File: config.mk
export PLATFORM = ihp-sg13g2
export DESIGN_NAME = page_cam
export DESIGN_NICKNAME = d
export VERILOG_FILES = /design/src/rtl/page_cam.sv
export SDC_FILE = /design/constraint.sdc
export NUM_CORES = 1
export LEC_CHECK = 0
export BUFFER_PORTS_ARGS = -buffer_cell sg13g2_buf_4
export CAP_MARGIN = 20
export CORE_MARGIN = 22
export CORE_UTILIZATION = 62
export DETAILED_ROUTE_END_ITERATION = 10
export GPL_ROUTABILITY_DRIVEN = 1
export HOLD_SLACK_MARGIN = 0.1
export PLACE_DENSITY_LB_ADDON = 0.1
export SETUP_SLACK_MARGIN = 0.3
export SLEW_MARGIN = 20
export SYNTH_ARGS = -nofsm -noshare
export SYNTH_HDL_FRONTEND = slang
export SYNTH_SLANG_ARGS = --single-unit
File: constraint.sdc
create_clock -name clk -period 3.2 [get_ports clk]
set_clock_uncertainty 0.1 [all_clocks]
set_input_delay 0.48 -clock clk [delete_from_list [all_inputs] [get_ports clk]]
set_output_delay 0.48 -clock clk [all_outputs]
set_load 0.02 [all_outputs]
File: src/rtl/page_cam.sv
`default_nettype none
// ============================================================================
//  Module      : page_cam
//  Description : 32-entry page-translation CAM. Each entry holds
//                {valid, key[7:0], data[7:0]} where key = {vpn[3:0], pid[3:0]}.
//                Commands (write / delete / lookup) are accepted in IDLE and
//                resolved by a sequential scan of one entry per clock, then a
//                single RESP cycle before the next command can be taken.
//  Ports       : clk       - single clock, rising edge
//                rst       - asynchronous active-high reset
//                cmd[1:0]  - 00 idle, 01 write, 10 delete, 11 lookup
//                key[7:0]  - search tag {vpn, pid}
//                datain    - physical address stored by a write
//                dataout   - physical address returned by a lookup hit
//                outvalid  - one-cycle pulse on lookup hit
//                pagefault - one-cycle pulse on lookup miss, delete miss, or
//                            write of a new key into a full table
//                outrdy    - high when a new command can be accepted
//                full      - high when all 32 entries are valid
//  Revision    : 1.0 - initial release
// ============================================================================
module page_cam (
   input  logic       clk,
   input  logic       rst,
   input  logic [1:0] cmd,
   input  logic [7:0] key,
   input  logic [7:0] datain,
   output logic [7:0] dataout,
   output logic       outvalid,
   output logic       pagefault,
   output logic       outrdy,
   output logic       full
);

   localparam logic [1:0] c_CMD_IDLE   = 2'b00;
   localparam logic [1:0] c_CMD_WRITE  = 2'b01;
   localparam logic [1:0] c_CMD_DELETE = 2'b10;
   localparam logic [1:0] c_CMD_LOOKUP = 2'b11;
   localparam int         c_ENTRIES    = 32;
   localparam logic [4:0] c_LAST_IDX   = 5'd31;

   typedef enum logic [1:0] {
      ST_IDLE = 2'd0,
      ST_SCAN = 2'd1,
      ST_RESP = 2'd2
   } state_t;

   // ---------------------------------------------------------------------
   // Registers
   // ---------------------------------------------------------------------
   state_t                 r_state;
   logic [1:0]             r_cmd;
   logic [7:0]             r_key;
   logic [7:0]             r_din;
   logic [4:0]             r_idx;
   logic                   r_free_found;
   logic [4:0]             r_free_idx;
   logic [c_ENTRIES-1:0]   r_valid;
   logic [7:0]             r_keys [c_ENTRIES];
   logic [7:0]             r_data [c_ENTRIES];
   logic [7:0]             r_dataout;
   logic                   r_outvalid;
   logic                   r_pagefault;
   logic                   r_outrdy;

   // ---------------------------------------------------------------------
   // Next-state wires
   // ---------------------------------------------------------------------
   state_t                 w_state_nxt;
   logic [1:0]             w_cmd_nxt;
   logic [7:0]             w_key_nxt;
   logic [7:0]             w_din_nxt;
   logic [4:0]             w_idx_nxt;
   logic                   w_free_found_nxt;
   logic [4:0]             w_free_idx_nxt;
   logic [7:0]             w_dataout_nxt;
   logic                   w_outvalid_nxt;
   logic                   w_pagefault_nxt;
   logic                   w_outrdy_nxt;
   logic                   w_tbl_we;
   logic [4:0]             w_tbl_idx;
   logic                   w_set_valid;
   logic                   w_clr_valid;

   logic                   w_match;
   logic                   w_last;
   logic                   w_free_here;
   logic                   w_free_any;
   logic [4:0]             w_free_sel;

   // Entry under comparison this cycle is r_idx (entry i-1 at edge Ei).
   assign w_match     = r_valid[r_idx] && (r_keys[r_idx] == r_key);
   assign w_last      = (r_idx == c_LAST_IDX);
   assign w_free_here = !r_valid[r_idx];
   // The entry compared on the final edge must also count as a free
   // candidate, so fold it in combinationally rather than waiting a cycle.
   assign w_free_any  = r_free_found || w_free_here;
   assign w_free_sel  = r_free_found ? r_free_idx : r_idx;

   assign full      = &r_valid;
   assign dataout   = r_dataout;
   assign outvalid  = r_outvalid;
   assign pagefault = r_pagefault;
   assign outrdy    = r_outrdy;

   // ---------------------------------------------------------------------
   // Next-state / output decode
   // ---------------------------------------------------------------------
   always_comb begin
      w_state_nxt      = r_state;
      w_cmd_nxt        = r_cmd;
      w_key_nxt        = r_key;
      w_din_nxt        = r_din;
      w_idx_nxt        = r_idx;
      w_free_found_nxt = r_free_found;
      w_free_idx_nxt   = r_free_idx;
      w_dataout_nxt    = r_dataout;
      w_outvalid_nxt   = r_outvalid;
      w_pagefault_nxt  = r_pagefault;
      w_outrdy_nxt     = r_outrdy;
      w_tbl_we         = 1'b0;
      w_tbl_idx        = r_idx;
      w_set_valid      = 1'b0;
      w_clr_valid      = 1'b0;

      case (r_state)
         ST_IDLE: begin
            w_outvalid_nxt  = 1'b0;
            w_pagefault_nxt = 1'b0;
            w_outrdy_nxt    = 1'b1;
            if (cmd != c_CMD_IDLE) begin
               w_cmd_nxt        = cmd;
               w_key_nxt        = key;
               w_din_nxt        = datain;
               w_idx_nxt        = 5'd0;
               w_free_found_nxt = 1'b0;
               w_free_idx_nxt   = 5'd0;
               w_outrdy_nxt     = 1'b0;
               w_state_nxt      = ST_SCAN;
            end
         end

         ST_SCAN: begin
            if (!r_free_found && w_free_here) begin
               w_free_found_nxt = 1'b1;
               w_free_idx_nxt   = r_idx;
            end
            if (!w_last) begin
               w_idx_nxt = r_idx + 5'd1;
            end

            if (w_match) begin
               // Keys are unique, so the first match is the only match.
               w_state_nxt = ST_RESP;
               case (r_cmd)
                  c_CMD_LOOKUP: begin
                     w_dataout_nxt  = r_data[r_idx];
                     w_outvalid_nxt = 1'b1;
                  end
                  c_CMD_WRITE: begin
                     w_tbl_we  = 1'b1;
                     w_tbl_idx = r_idx;
                  end
                  c_CMD_DELETE: begin
                     w_clr_valid = 1'b1;
                     w_tbl_idx   = r_idx;
                  end
                  default: ;
               endcase
            end else if (w_last) begin
               w_state_nxt = ST_RESP;
               case (r_cmd)
                  c_CMD_WRITE: begin
                     if (w_free_any) begin
                        w_tbl_we    = 1'b1;
                        w_set_valid = 1'b1;
                        w_tbl_idx   = w_free_sel;
                     end else begin
                        w_pagefault_nxt = 1'b1;
                     end
                  end
                  c_CMD_LOOKUP,
                  c_CMD_DELETE: begin
                     w_pagefault_nxt = 1'b1;
                  end
                  default: ;
               endcase
            end
         end

         ST_RESP: begin
            w_outvalid_nxt  = 1'b0;
            w_pagefault_nxt = 1'b0;
            w_outrdy_nxt    = 1'b1;
            w_state_nxt     = ST_IDLE;
         end

         default: begin
            w_state_nxt  = ST_IDLE;
            w_outrdy_nxt = 1'b1;
         end
      endcase
   end

   // ---------------------------------------------------------------------
   // Control / output registers
   // ---------------------------------------------------------------------
   always_ff @(posedge clk or posedge rst) begin
      if (rst) begin
         r_state      <= ST_IDLE;
         r_cmd        <= c_CMD_IDLE;
         r_key        <= 8'h00;
         r_din        <= 8'h00;
         r_idx        <= 5'd0;
         r_free_found <= 1'b0;
         r_free_idx   <= 5'd0;
         r_dataout    <= 8'h00;
         r_outvalid   <= 1'b0;
         r_pagefault  <= 1'b0;
         r_outrdy     <= 1'b1;
      end else begin
         r_state      <= w_state_nxt;
         r_cmd        <= w_cmd_nxt;
         r_key        <= w_key_nxt;
         r_din        <= w_din_nxt;
         r_idx        <= w_idx_nxt;
         r_free_found <= w_free_found_nxt;
         r_free_idx   <= w_free_idx_nxt;
         r_dataout    <= w_dataout_nxt;
         r_outvalid   <= w_outvalid_nxt;
         r_pagefault  <= w_pagefault_nxt;
         r_outrdy     <= w_outrdy_nxt;
      end
   end

   // Valid bits are the only table state that reset must clear.
   always_ff @(posedge clk or posedge rst) begin
      if (rst) begin
         r_valid <= '0;
      end else if (w_set_valid) begin
         r_valid[w_tbl_idx] <= 1'b1;
      end else if (w_clr_valid) begin
         r_valid[w_tbl_idx] <= 1'b0;
      end
   end

   // Key/data storage is qualified by the valid bits, so it needs no reset.
   always_ff @(posedge clk) begin
      if (w_tbl_we) begin
         r_keys[w_tbl_idx] <= r_key;
         r_data[w_tbl_idx] <= r_din;
      end
   end

endmodule
`default_nettype wire
==> Word-level counts from Yosys, hierarchy flattened <==
Memory sizes are Yosys's and may differ from the RTL's. A register that Yosys moved wholly into a read port is not among the register bits.
Index checks and enable logic that the tools add are counted.
{ "totals": {"ff_bits": 66, "ramBits": 512, "in_bits": 20, "out_inout_bits": 12, "elab_cells": 105, "mem_count": 2} }
{ "op_classes": {"addsub": 1, "n_lt_le_gt_ge": 3, "eq_ne": 17, "n_mux": 47, "bitwise_logic": 3, "n_reduce_logical": 21} }
{ "memory_table": {"columns": ["memory", "words", "width", "read_ports", "rd_ports_with_merged_regs", "write_ports", "line", "rtl"], "rows": [
  ["r_data", 32, 8, 1, 1, 1, "60", "logic [7:0] r_data [c_ENTRIES];"],
  ["r_keys", 32, 8, 1, 0, 1, "59", "logic [7:0] r_keys [c_ENTRIES];"]
]} }
{ "op_table": {"columns": ["op", "count"], "rows": [
  ["32-bit two-way mux", 2],
  ["5-bit two-way mux", 9],
  ["32-bit AND", 1],
  ["32-bit NOT", 1],
  ["32-bit bitwise OR", 1],
  ["32-bit AND reduction", 1],
  ["1-bit two-way mux", 23],
  ["5-bit case mux with 2 select lines", 2],
  ["5-bit by 6-bit < comparator with 1-bit output (second input constant)", 2],
  ["2-bit != test (second input constant)", 6],
  ["3-bit AND reduction", 4],
  ["1-bit case mux with 2 select lines", 5],
  ["8-bit == test", 1],
  ["2-bit nonzero test", 4],
  ["2-bit == test (second input constant)", 3],
  ["2-bit two-way mux", 3],
  ["3-bit != test (second input constant)", 2],
  ["5-bit by 1-bit adder with 5-bit output (second input constant)", 1],
  ["1-bit binary-select mux with 5-bit select", 1],
  ["1-bit demux with 5-bit select", 1],
  ["5-bit == test (second input constant)", 1],
  ["5-bit by 1-bit >= comparator with 1-bit output (second input constant)", 1],
  ["5-bit AND reduction", 1],
  ["2-bit by 1-bit == test with 1-bit output (second input constant)", 2],
  ["other kinds (9)", 14]
]} }

==> Logic depth before layout (Yosys ltp) <==
Gate-level depths: netlist of the first run.
{ "logic_depth": {"word_depth": 17, "ltp_mapped": 20, "ltp_nobuf": 10} }

==> Worst setup path after synthesis of the first run <==
No wires, ideal clock.
{ "synth_timing": {"kind": "register -> register", "from": "reg r_idx[0]", "to": "mem r_data[8][5]", "setup_time_ns": 0.122, "arrival_time_ns": 2.415, "t_required_ns": 2.978, "setup_slack_ns": 0.563, "path_stages_with_launch": 20, "path_buffers": 9, "synth_period_minus_slack_ns": 2.637, "cell_sequence": "dfrbpq_1 buf_16 buf_16 mux4_1 mux4_1 mux2_1 xor2_1 or2_1 buf_2 or3_1 buf_4 o21ai_1 buf_8 mux2_2 buf_8 buf_16 nor3_1 buf_4 buf_8 mux2_1"} }
{ "synth_via": {"elab_chain_len": 11, "elab_cells_between_ends": 21, "cone_classes": "eq/ne (2); mux (15); reduce/logical (3); memory (1)"} }
{ "synth_lines": {"columns": ["element", "line", "rtl"], "rows": [
  ["start: declaration", "55", "logic [4:0] r_idx;"],
  ["start signal: assignment", "226", "r_idx <= w_idx_nxt;"],
  ["1-bit binary-select mux with 5-bit select", "92, 94", null],
  ["1-bit two-way mux (implied by the code)", "92, 94", null],
  ["1-bit zero test", "94", "assign w_free_here = !r_valid[r_idx];"],
  ["1-bit logical OR", "97", "assign w_free_any = r_free_found || w_free_here;"],
  ["1-bit two-way mux", "174", "if (w_free_any) begin"],
  ["1-bit two-way mux", "172", "case (r_cmd)"],
  ["1-bit two-way mux", "170", "end else if (w_last) begin"],
  ["1-bit two-way mux", "152", "if (w_match) begin"],
  ["1-bit two-way mux", "126", "case (r_state)"],
  ["1-bit two-way mux", "249", "if (w_tbl_we) begin"],
  ["1-bit two-way mux (implied by the code)", "251", "r_data[w_tbl_idx] <= r_din;"],
  ["end: declaration", "60", null]
]} }
Several ways; a longest one is shown, not always the timed one. The select of a mux whose other input is x is not followed.

==> Worst setup path in the final report of the first run <==
{ "layout_timing": {"from": "reg r_idx[2]", "to": "mem r_data[13][3]"} }
The elaborated chain is that of the path after synthesis.

==> impl_metrics.json, run 1 <==
{
  "p_leak_nw": 1872,
  "cts-root-buf": "buf_16",
  "synth_seq_cells": 586,
  "core_um2": 83430,
  "antenna_cells": 0,
  "ys_seq_area_share_pct": 54.81,
  "vdd_drop_max_v": 0.005740,
  "cp_top_family": "buffers and inverters",
  "htreeDepth": 4,
  "synth.distinct_cells": 39,
  "clock_sinks": 586,
  "clock_path_buffers": 3,
  "grt_pass1_vias": 18600,
  "finalHoldViolCount": 0,
  "synth_top_area_cell": "dfrbpq_1",
  "crit_type": "reg -> reg",
  "drtAntennaViolNets": 0,
  "min_path_cells": 2,
  "dp_slack_ns": -0.2412,
  "required_ns": 3.31,
  "min_path_type": "reg -> reg",
  "fill_cells": 3140,
  "cp_slowest_cell": "mux4_1",
  "tightest_slew_ns": 0.6721,
  "metal2_length_mm": 51.57,
  "rsz0062_at_grt": "true",
  "cp-end-kind": "flip-flop",
  "crit_arrival_ns": 3.05,
  "crit_chain": "buf_8, buf_4, mux4_1, mux4_1, mux2_1, xor2_1, or2_1, buf_2, buf_1, or4_1, o21ai_1, a22oi_1, buf_1, nor3_2, buf_8, buf_1, buf_8, mux2_1",
  "tns_ns": 0,
  "finalSetupViolCount": 0,
  "vias": 17690,
  "path_depth": 18,
  "tap_cells": 0,
  "ys.warnings.count": 1,
  "cts_buffers": 91,
  "post-route-drc-count": 0,
  "avgSynthCellArea_um2": 26.60,
  "whs_ns": 0.1861,
  "dr.pass1.iters": 5,
  "area_growth_pct": 17.38,
  "rows": 76,
  "die_width_um": 334.7,
  "port_buffers": 31,
  "grt_pass1_wl_mm": 148.2,
  "clock.fmax_mhz": 339.5,
  "drtIter0Drc": 998,
  "seqCellArea_um2": 28720,
  "pin_count": 32,
  "hpwlAfterDp_mm": 74.85,
  "die_h_um": 334.7,
  "route.metal3.wl_mm": 46.14,
  "synth_top_area_share_pct": 54.81,
  "wl_per_cell_um": 37.24,
  "critPathMaxFanout": 8,
  "initial_core_util_pct": 62.78,
  "die_area_um2": 112000,
  "holdBufCountCts": 0,
  "rr_worst_depth": 18,
  "setup_ws_ns": 0.2544,
  "cap_violations": 0,
  "multi_input_area_um2": 19980,
  "status": "finished with violations",
  "ys_top_cells_by_area": "dfrbpq_1, mux2_1, mux4_1",
  "slew_headroom_pct": 73.19,
  "drive_gt1_share_pct": 11.99,
  "wirelength_mm": 101.6,
  "crit_buf_inv": 8,
  "post-route-period-util_pct": 92.05,
  "maxSlewViolCount": 0,
  "clock_latency_ns": 0.33,
  "slowest_delay_ns": 0.27,
  "design_area_um2": 61480,
  "clkSlewWorstSetupHoldPaths_ns": 0.02,
  "syn_area_um2": 52380,
  "drv_fanout": 1,
  "syn_inst": 1969,
  "final.min_clock_period_ns": 2.946,
  "detailroute.wirelength.metal4_mm": 3.635,
  "nNetsFinal": 2743,
  "grt_max_degree": 17,
  "total_power_w": 0.02228,
  "groute.usage.overall_pct": 11.64,
  "power_density_nw_per_um2": 362.4,
  "via_per_inst": 6.485,
  "cp-start-kind": "flip-flop",
  "grt.overflow.total": 0,
  "gp_congestion": 0.4907,
  "cts_tree": "done",
  "antenna_found_initial": 0,
  "dpl-instance-area_um2": 55560,
  "violations": "max-fanout violations"
}
## per-stage QoR
stage / cells / utilization [%]
2_1_floorplan: 2480 / -
3_3_place_gp: 2556 / 66.60
3_5_place_dp: 2556 / 66.60
4_1_cts: 2674 / 72.43
5_1_grt: 2728 / 73.69
6_report: 2728 / 73.69
## layer usage
layer / up-vias / share of wire (%) / global-route usage, %
Metal1: 8770 / - / -
Metal2: 8368 / 51 / 27.49
Metal3: 532 / 45 / 19.27
Metal4: 22 / 3.6 / 0.6270
Metal5: - / 0.23 / 0.05784
## tightest hold or removal path, stage by stage (launching register included)
cell	delay, ns
dfrbpq_1	0.18
nand2_1	0.04
o21ai_1	0.04
## cells in the mapped netlist
cell type / number
or4_1: 2
or2_1: 17
nor3_1: 19
xor2_1: 5
a221oi_1: 1
inv_2: 1
nand2b_2: 1
buf_4: 66
nor4_2: 1
mux2_2: 1
a22oi_1: 9
nand3_1: 30
and4_1: 13
nor2b_1: 7
buf_16: 18
nor4_1: 10
tiehi: 1
buf_2: 18
o21ai_1: 63
dlygate4sd2_1: 10
nand2_2: 1
nor2_2: 2
and2_1: 11
buf_1: 87
dfrbpq_1: 586
mux2_1: 603
nand2b_1: 9
a21oi_1: 33
buf_8: 40
a21o_1: 19
nand4_1: 18
nor2_1: 39
a21oi_2: 7
nand3b_1: 2
or3_1: 2
inv_1: 25
xnor2_1: 3
mux4_1: 140
nand2_1: 49
## report_power, final
part           internal (W)  switching, W
Clock               0.00444       0.00222
Sequential           0.0103      0.000257
Combinational       0.00273       0.00234
Total                0.0175       0.00482
## timing repair
action                     in CTS  in global routing
setup buffers                  20                 54
gates resized for setup        55                 87
gates cloned                    0                  0
setup endpoints to repair     546                513
pin swaps                      12                 28
## layout make-up
class	count	share of cell area [%]
Sequential cell	586	46.71
Multi-Input combinational cell	1117	32.51
Timing Repair Buffer	389	7.278
Clock buffer	98	7.231
Tie cell	512	6.044
Inverter	26	0.2331
## kinds of logic (layout without fill, tap and decap cells)
group | Yosys count | count (layout) | share of synthesized area, %
xor gates and xnor gates | 8 | 8 | 0.2217
DFF | 586 | 586 | 54.81
muxes | 744 | 744 | 31.11
AOI/OAI and AO/OA | 132 | 132 | 2.532
and+or+nand+nor | 233 | 233 | 4.056
buffers and inverters | 265 | 513 | 7.257
other | 1 | 512 | 0.01386
## final timing paths
check,startpoint,to,slack [ns]
setup / recovery,r_idx[2],r_data[13][3],0.25
hold / removal,dataout[7],dataout[7],0.19
setup reg to reg,r_idx[2],r_data[13][3],0.25
hold reg to reg,dataout[7],dataout[7],0.19
max in group asynchronous,rst,r_valid[12],1.76
min in group asynchronous,rst,r_din[1],0.57
## sequential cells by signal, indices dropped and copies added (netlist names)
register / flops
r_data: 256
r_keys: 256
r_valid: 32
dataout: 8
r_din: 8
r_key: 8
r_free_idx: 5
r_idx: 5
r_cmd: 2
r_state: 2
outrdy: 1
outvalid: 1
pagefault: 1
r_free_found: 1
## placed cells by master (no fill, tap or decap), types with 3 or more instances in the layout
| master | Yosys | final |
|---|---|---|
| o21ai_1 | 63 | 63 |
| xor2_1 | 5 | 5 |
| a21oi_1 | 33 | 28 |
| nand2_2 | 1 | 4 |
| and2_1 | 11 | 11 |
| dfrbpq_2 | 0 | 5 |
| nor3_2 | 0 | 8 |
| nand4_1 | 18 | 18 |
| nand2_1 | 49 | 46 |
| buf_2 | 18 | 65 |
| mux2_1 | 603 | 602 |
| buf_1 | 87 | 206 |
| a21o_1 | 19 | 18 |
| and4_1 | 13 | 13 |
| buf_8 | 40 | 44 |
| nor3_1 | 19 | 11 |
| nor2_2 | 2 | 3 |
| a22oi_1 | 9 | 9 |
| nand3_1 | 30 | 30 |
| mux4_1 | 140 | 140 |
| nand2b_1 | 9 | 8 |
| nor2_1 | 39 | 38 |
| xnor2_1 | 3 | 3 |
| buf_4 | 66 | 65 |
| a21oi_2 | 7 | 12 |
| nor4_1 | 10 | 10 |
| tiehi | 1 | 512 |
| or2_2 | 0 | 5 |
| nor2b_1 | 7 | 7 |
| or2_1 | 17 | 12 |
| inv_1 | 25 | 25 |
| dfrbpq_1 | 586 | 581 |
| buf_16 | 18 | 107 |
(Power assumes the default switching activity.)
==> run 2, diff against run 1 <==
--- a/config.mk
+++ b/config.mk
@@ -8,9 +8,10 @@
 export BUFFER_PORTS_ARGS = -buffer_cell sg13g2_buf_4
 export CAP_MARGIN = 20
 export CORE_MARGIN = 22
-export CORE_UTILIZATION = 62
+export CORE_UTILIZATION = 59
 export DETAILED_ROUTE_END_ITERATION = 10
 export GPL_ROUTABILITY_DRIVEN = 1
+export GPL_TIMING_DRIVEN = 0
 export HOLD_SLACK_MARGIN = 0.1
 export PLACE_DENSITY_LB_ADDON = 0.1
 export SETUP_SLACK_MARGIN = 0.3
==> run 2 against run 1 <==
Compared with the run above: via count up 15%; flip-flop and latch count unchanged; cell area up 12%; sequential power about the same; non-clock buffer count up 228; sequential share of layout area down 5.1 points; power up 9.3%; count of clock-buffer cells in the layout unchanged; final cell count up 8.4%; critical endpoint is now r_keys[10][3]; the flow finishes with violations (max-fanout violations, negative setup slack); largest power group unchanged.
==> impl_metrics.json, run 2 (synthesis results as in run 1) <==
{
  "metal2_length_mm": 65.74,
  "crit_type": "reg -> reg",
  "rows": 78,
  "finalNonFillerCells": 2956,
  "antenna_cells": 0,
  "area_growth_pct": 31.74,
  "slew_headroom_pct": 77.30,
  "fill_cells": 2817,
  "final_cell_mix": "mux2_1, dfrbpq_1, tiehi",
  "clock.fmax_mhz": 294.6,
  "detailroute.wirelength.metal4_mm": 11.18,
  "placedCellCount": 2666,
  "route.metal3.wl_mm": 60.92,
  "gp_congestion": 0.4805,
  "pwr-share-seq_pct": 42.5,
  "r2r_setup_slack_ns": -0.19,
  "clock_latency_ns": 0.35,
  "cts-root-buf": "buf_16",
  "violations": "max-fanout violations, negative setup slack",
  "drv_fanout": 1,
  "post-route-drc-count": 0,
  "clock_path_buffers": 3,
  "setup_ws_ns": -0.1946,
  "nNetsFinal": 2971,
  "drive_gt1_share_pct": 17.93,
  "hpwlAfterDp_mm": 91.36,
  "tap_cells": 0,
  "clock_sinks": 586,
  "clkSlewWorstSetupHoldPaths_ns": 0.03,
  "finalHoldViolCount": 0,
  "drtAntennaViolNets": 0,
  "min_path_type": "reg -> reg",
  "groute.usage.overall_pct": 14.43,
  "antenna_found_initial": 0,
  "grt.overflow.total": 0,
  "htreeDepth": 4,
  "vdd_drop_max_v": 0.01140,
  "combPwrFrac_pct": 29.7,
  "rsz0062_at_grt": "true",
  "tns_ns": -33.37,
  "pin_count": 32,
  "wl_per_cell_um": 46.85,
  "dp_slack_ns": -1.797,
  "grt_max_degree": 17,
  "grt_pass1_wl_mm": 183.5,
  "vias": 20430,
  "clkPwrFrac_pct": 27.8,
  "power_density_nw_per_um2": 352.8,
  "holdBufCountCts": 0,
  "port_buffers": 31,
  "status": "finished with violations",
  "cap_violations": 0,
  "drtIter0Drc": 1804,
  "p_sw_w": 0.005813,
  "layout_commonest_cell": "mux2_1",
  "tightest_slew_ns": 0.5692,
  "final.min_clock_period_ns": 3.395,
  "finalSetupViolCount": 484,
  "core_um2": 87740,
  "cp-start-kind": "flip-flop",
  "die_area_um2": 116900,
  "crit_arrival_ns": 3.52,
  "post-route-period-util_pct": 106.1,
  "via_per_inst": 6.912,
  "p_int_w": 0.01853,
  "critPathMaxFanout": 8,
  "top_layer_used": "Metal5",
  "cts_buffers": 91,
  "grt_pass1_vias": 20240,
  "cp-end-kind": "flip-flop",
  "top_regs": "r_data: 256 flops, r_keys: 256 flops, r_valid: 32 flops",
  "wirelength_mm": 138.5,
  "cts_tree": "done",
  "dr.pass1.iters": 5,
  "die_h_um": 342.0,
  "required_ns": 3.32,
  "die_width_um": 342.0,
  "p_leak_nw": 1893,
  "initial_core_util_pct": 59.69,
  "switching_share_pct": 23.88,
  "maxSlewViolCount": 0
}
[run 2: power by group through the flow]
stage,clock [W],combinational (W),sequential (W)
floorplan,0,0.00439,0.0104
global placement,0,0.00568,0.0104
detailed placement,0,0.00624,0.0104
CTS,0.00668,0.00665,0.0103
global route,0.00698,0.00746,0.0104
finish,0.00676,0.00723,0.0104
[run 2: through the flow]
| stage | cell area, µm² | hold slack [ns] | util [%] | total power, W |
|---|---|---|---|---|
| finish | 69000 | 0.1956 | 78.64 | 0.02434 |
| global route | 69000 | 0.1371 | 78.64 | 0.02480 |
| CTS | 66670 | 0.1767 | 75.98 | 0.02368 |
| detailed placement | 57660 | 0.1823 | 65.72 | 0.01666 |
| global placement | 56540 | 0.1817 | 64.43 | 0.01611 |
| floorplan | 56090 | 0.1712 | - | 0.01479 |
[run 2: what timing repair did]
action | 4_1_cts | 5_1_grt
setup buffers | 125 | 67
endpoints found under the hold margin | 0 | 0
gates resized for setup | 366 | 177
pin swaps | 40 | 38
endpoints found under the setup margin | 562 | 554
[run 2: worst max-delay path, stage by stage (launching register included)]
cell and delay [ns]:
dfrbpq_1 0.17, buf_2 0.08, inv_2 0.16, buf_8 0.13, buf_2 0.22, mux4_1 0.29
mux4_1 0.19, xor2_1 0.13, nor2_2 0.12, nand4_1 0.23, buf_4 0.15, o21ai_1 0.18
buf_8 0.13, mux2_2 0.18, buf_8 0.10, nor3_2 0.15, buf_8 0.13, buf_16 0.07
buf_16 0.08, buf_1 0.08, mux2_1 0.16
[run 2: layout make-up]
cell class / count / area [µm²] / share of cell area [%]
Sequential cell: 586 / 28710 / 41.61
Multi-Input combinational cell: 1117 / 20070 / 29.08
Buffer: 239 / 4629 / 6.708
Clock buffer: 98 / 4445 / 6.442
Inverter: 26 / 143.3 / 0.2077
Timing Repair Buffer: 378 / 7290 / 10.57
Tie cell: 512 / 3716 / 5.385
[run 2: path summary, 6_finish.rpt]
path | start | end | cells past startpoint
min in group asynchronous | rst | r_key[1] | 2
setup reg to reg | r_idx[3] | r_keys[10][3] | 20
max in group asynchronous | rst | r_valid[15] | 7
hold / removal | dataout[0] | dataout[0] | 2
setup / recovery | r_idx[3] | r_keys[10][3] | 20
hold reg to reg | dataout[0] | dataout[0] | 2
[run 2: per-layer routing]
metal | vias to the layer above | track usage (%)
Metal1 | 9260 | -
Metal3 | 1168 | 24.20
Metal5 | - | 0
Metal4 | 70 | 1.084
Metal2 | 9934 | 33.40
==> run 3, diff against run 2 <==
--- a/config.mk
+++ b/config.mk
@@ -7,12 +7,15 @@
 export LEC_CHECK = 0
 export BUFFER_PORTS_ARGS = -buffer_cell sg13g2_buf_4
 export CAP_MARGIN = 20
+export CELL_PAD_IN_SITES_DETAIL_PLACEMENT = 1
+export CELL_PAD_IN_SITES_GLOBAL_PLACEMENT = 1
 export CORE_MARGIN = 22
-export CORE_UTILIZATION = 59
+export CORE_UTILIZATION = 54
 export DETAILED_ROUTE_END_ITERATION = 10
 export GPL_ROUTABILITY_DRIVEN = 1
 export GPL_TIMING_DRIVEN = 0
 export HOLD_SLACK_MARGIN = 0.1
+export MAX_ROUTING_LAYER = Metal4
 export PLACE_DENSITY_LB_ADDON = 0.1
 export SETUP_SLACK_MARGIN = 0.3
 export SLEW_MARGIN = 20
==> run 3 against run 2 <==
Compared with the run above: die area grew 8.0%; sequential share of layout area shrank 0.48 points; fmax shrank 2.7%; combinational power grew 2.9%; critical path depth grew 3; via count grew 5.5%; the flow still finishes with violations (max-fanout violations, negative setup slack); final cell count grew 0.64%; global-route usage grew 5.9 points.
==> impl_metrics.json, run 3 (synthesis results as in run 1) <==
{
  "p_leak_nw": 2048,
  "rows": 82,
  "clock_sinks": 586,
  "grtUsagemetal4_pct": 1.069,
  "layout_commonest_cell": "mux2_1",
  "post-route-drc-count": 0,
  "finalHoldViolCount": 0,
  "clkSlewWorstSetupHoldPaths_ns": 0.03,
  "worstHoldStart": "dataout[2]",
  "final.min_clock_period_ns": 3.489,
  "rsz0062_at_grt": "true",
  "required_ns": 3.32,
  "min_path_type": "reg -> reg",
  "power_density_nw_per_um2": 354.3,
  "gp_congestion": 0.5927,
  "vdd_drop_max_v": 0.007114,
  "groute.usage.overall_pct": 20.36,
  "drv_fanout": 1,
  "final_cell_mix": "mux2_1, dfrbpq_1, tiehi",
  "die_h_um": 355.4,
  "critPathMaxFanout": 8,
  "initial_core_util_pct": 54.33,
  "antenna_cells": 0,
  "die_width_um": 355.4,
  "r2r_setup_slack_ns": -0.29,
  "r2r_end": "r_data[1][7]",
  "setup_ws_ns": -0.2895,
  "port_buffers": 31,
  "tightest_slew_ns": 0.6374,
  "grt_max_degree": 17,
  "pin_count": 32,
  "core_um2": 96410,
  "violations": "max-fanout violations, negative setup slack",
  "drive_gt1_share_pct": 18.32,
  "post-route-period-util_pct": 109.0,
  "drtIter0Drc": 1878,
  "cts_buffers": 91,
  "cts-root-buf": "buf_16",
  "area_growth_pct": 33.27,
  "finalSetupViolCount": 524,
  "clock_latency_ns": 0.36,
  "status": "finished with violations",
  "min_path_cells": 2,
  "grt.overflow.total": 0,
  "crit_type": "reg -> reg",
  "die_area_um2": 126300,
  "clock_path_buffers": 3,
  "total_power_w": 0.02473,
  "grt_pass1_wl_mm": 200.5,
  "wl_per_cell_um": 54.58,
  "min_to": "dataout[2]",
  "drtAntennaViolNets": 0,
  "cp-end-kind": "flip-flop",
  "maxSlewViolCount": 0,
  "dr.pass1.iters": 5,
  "antenna_found_initial": 1,
  "cp-start-kind": "flip-flop",
  "cap_violations": 0,
  "grt_pass1_vias": 20850,
  "metal2_usage_pct": 35.60,
  "cts_tree": "done",
  "reg2reg_from": "r_idx[4]",
  "nNetsFinal": 2990,
  "tns_ns": -70.59,
  "via_per_inst": 7.245,
  "slew_headroom_pct": 74.58,
  "wirelength_mm": 162.4,
  "crit_arrival_ns": 3.60,
  "tap_cells": 0,
  "whs_ns": 0.1845,
  "grt_use_metal3_pct": 23.57,
  "top_regs": "r_data: 256 flops, r_keys: 256 flops, r_valid: 32 flops",
  "vias": 21560,
  "htreeDepth": 4,
  "busiest_layer": "Metal2",
  "clock.fmax_mhz": 286.6,
  "rr_worst_depth": 23,
  "hpwlAfterDp_mm": 97.21
}
[run 3: changes by cell type in the layout (fill, tap and decap cells not counted), sizes merged]
cell | previous run | this run
buf | 705 | 724
[run 3: repair_timing]
action | CTS | global route
endpoints found under the setup margin | 563 | 560
resized for setup | 360 | 221
setup buffers | 122 | 89
hold buffers | 0 | 0
pin swaps | 42 | 49
[run 3: worst max-delay path: stages (launching register included)]
cell and delay (ns):
dfrbpq_1 0.20, buf_4 0.12, inv_1 0.09, buf_4 0.17, buf_4 0.23, mux4_1 0.17
mux2_1 0.13, xor2_1 0.29, or2_1 0.20, buf_8 0.10, or3_1 0.11, buf_8 0.10
o21ai_1 0.10, buf_8 0.12, buf_2 0.09, buf_8 0.08, o21ai_1 0.11, buf_4 0.14
nand4_1 0.14, buf_4 0.13, buf_4 0.08, buf_8 0.07, buf_16 0.08, mux2_1 0.18
[run 3: routing by layer]
| layer | vias to the layer above | wire, µm |
|---|---|---|
| Metal5 | - | 0 |
| Metal4 | 0 | 11750 |
| Metal3 | 1263 | 69010 |
| Metal2 | 10990 | 81620 |
| Metal1 | 9301 | - |
[run 3: worst max-delay path by stage]
stage / cells after the start / start / endpoint
6_report: 23 / r_idx[4] / r_data[1][7]
2_1_floorplan: 19 / r_idx[0] / r_data[8][5]
3_5_place_dp: 22 / r_idx[2] / r_keys[19][5]
5_1_grt: 24 / r_idx[2] / r_data[8][3]
3_3_place_gp: 18 / r_idx[2] / r_keys[8][2]
4_1_cts: 21 / r_idx[0] / r_keys[8][5]
[run 3: report_power, final]
part	total (W)	internal (W)	switching [W]
clock network	0.00692	0.00445	0.00247
logic	0.00744	0.00377	0.00367
registers	0.0104	0.0103	0.0000858
total	0.0247	0.0185	0.00623
[run 3: layout make-up]
cell class	instances	area, µm²
buffer	239	4736
clock buffer	98	4445
fill	4695	26600
inverter	26	143.3
multi-input combinational	1117	20020
sequential	586	28710
tie	512	3716
timing repair buffer	397	8031
[run 3: per-stage QoR]
stage                     area (µm²)  std cells  setup WS, ns  util (%)
after floorplan                56090       2480        0.5629         -
after detailed placement       57660       2666        -1.773     59.81
final                          69810       2975       -0.2895     72.40
after global placement         56540       2511      0.008427     58.64
after global routing           69810       2975       -0.3859     72.40
after CTS                      66680       2886       0.05618     69.17
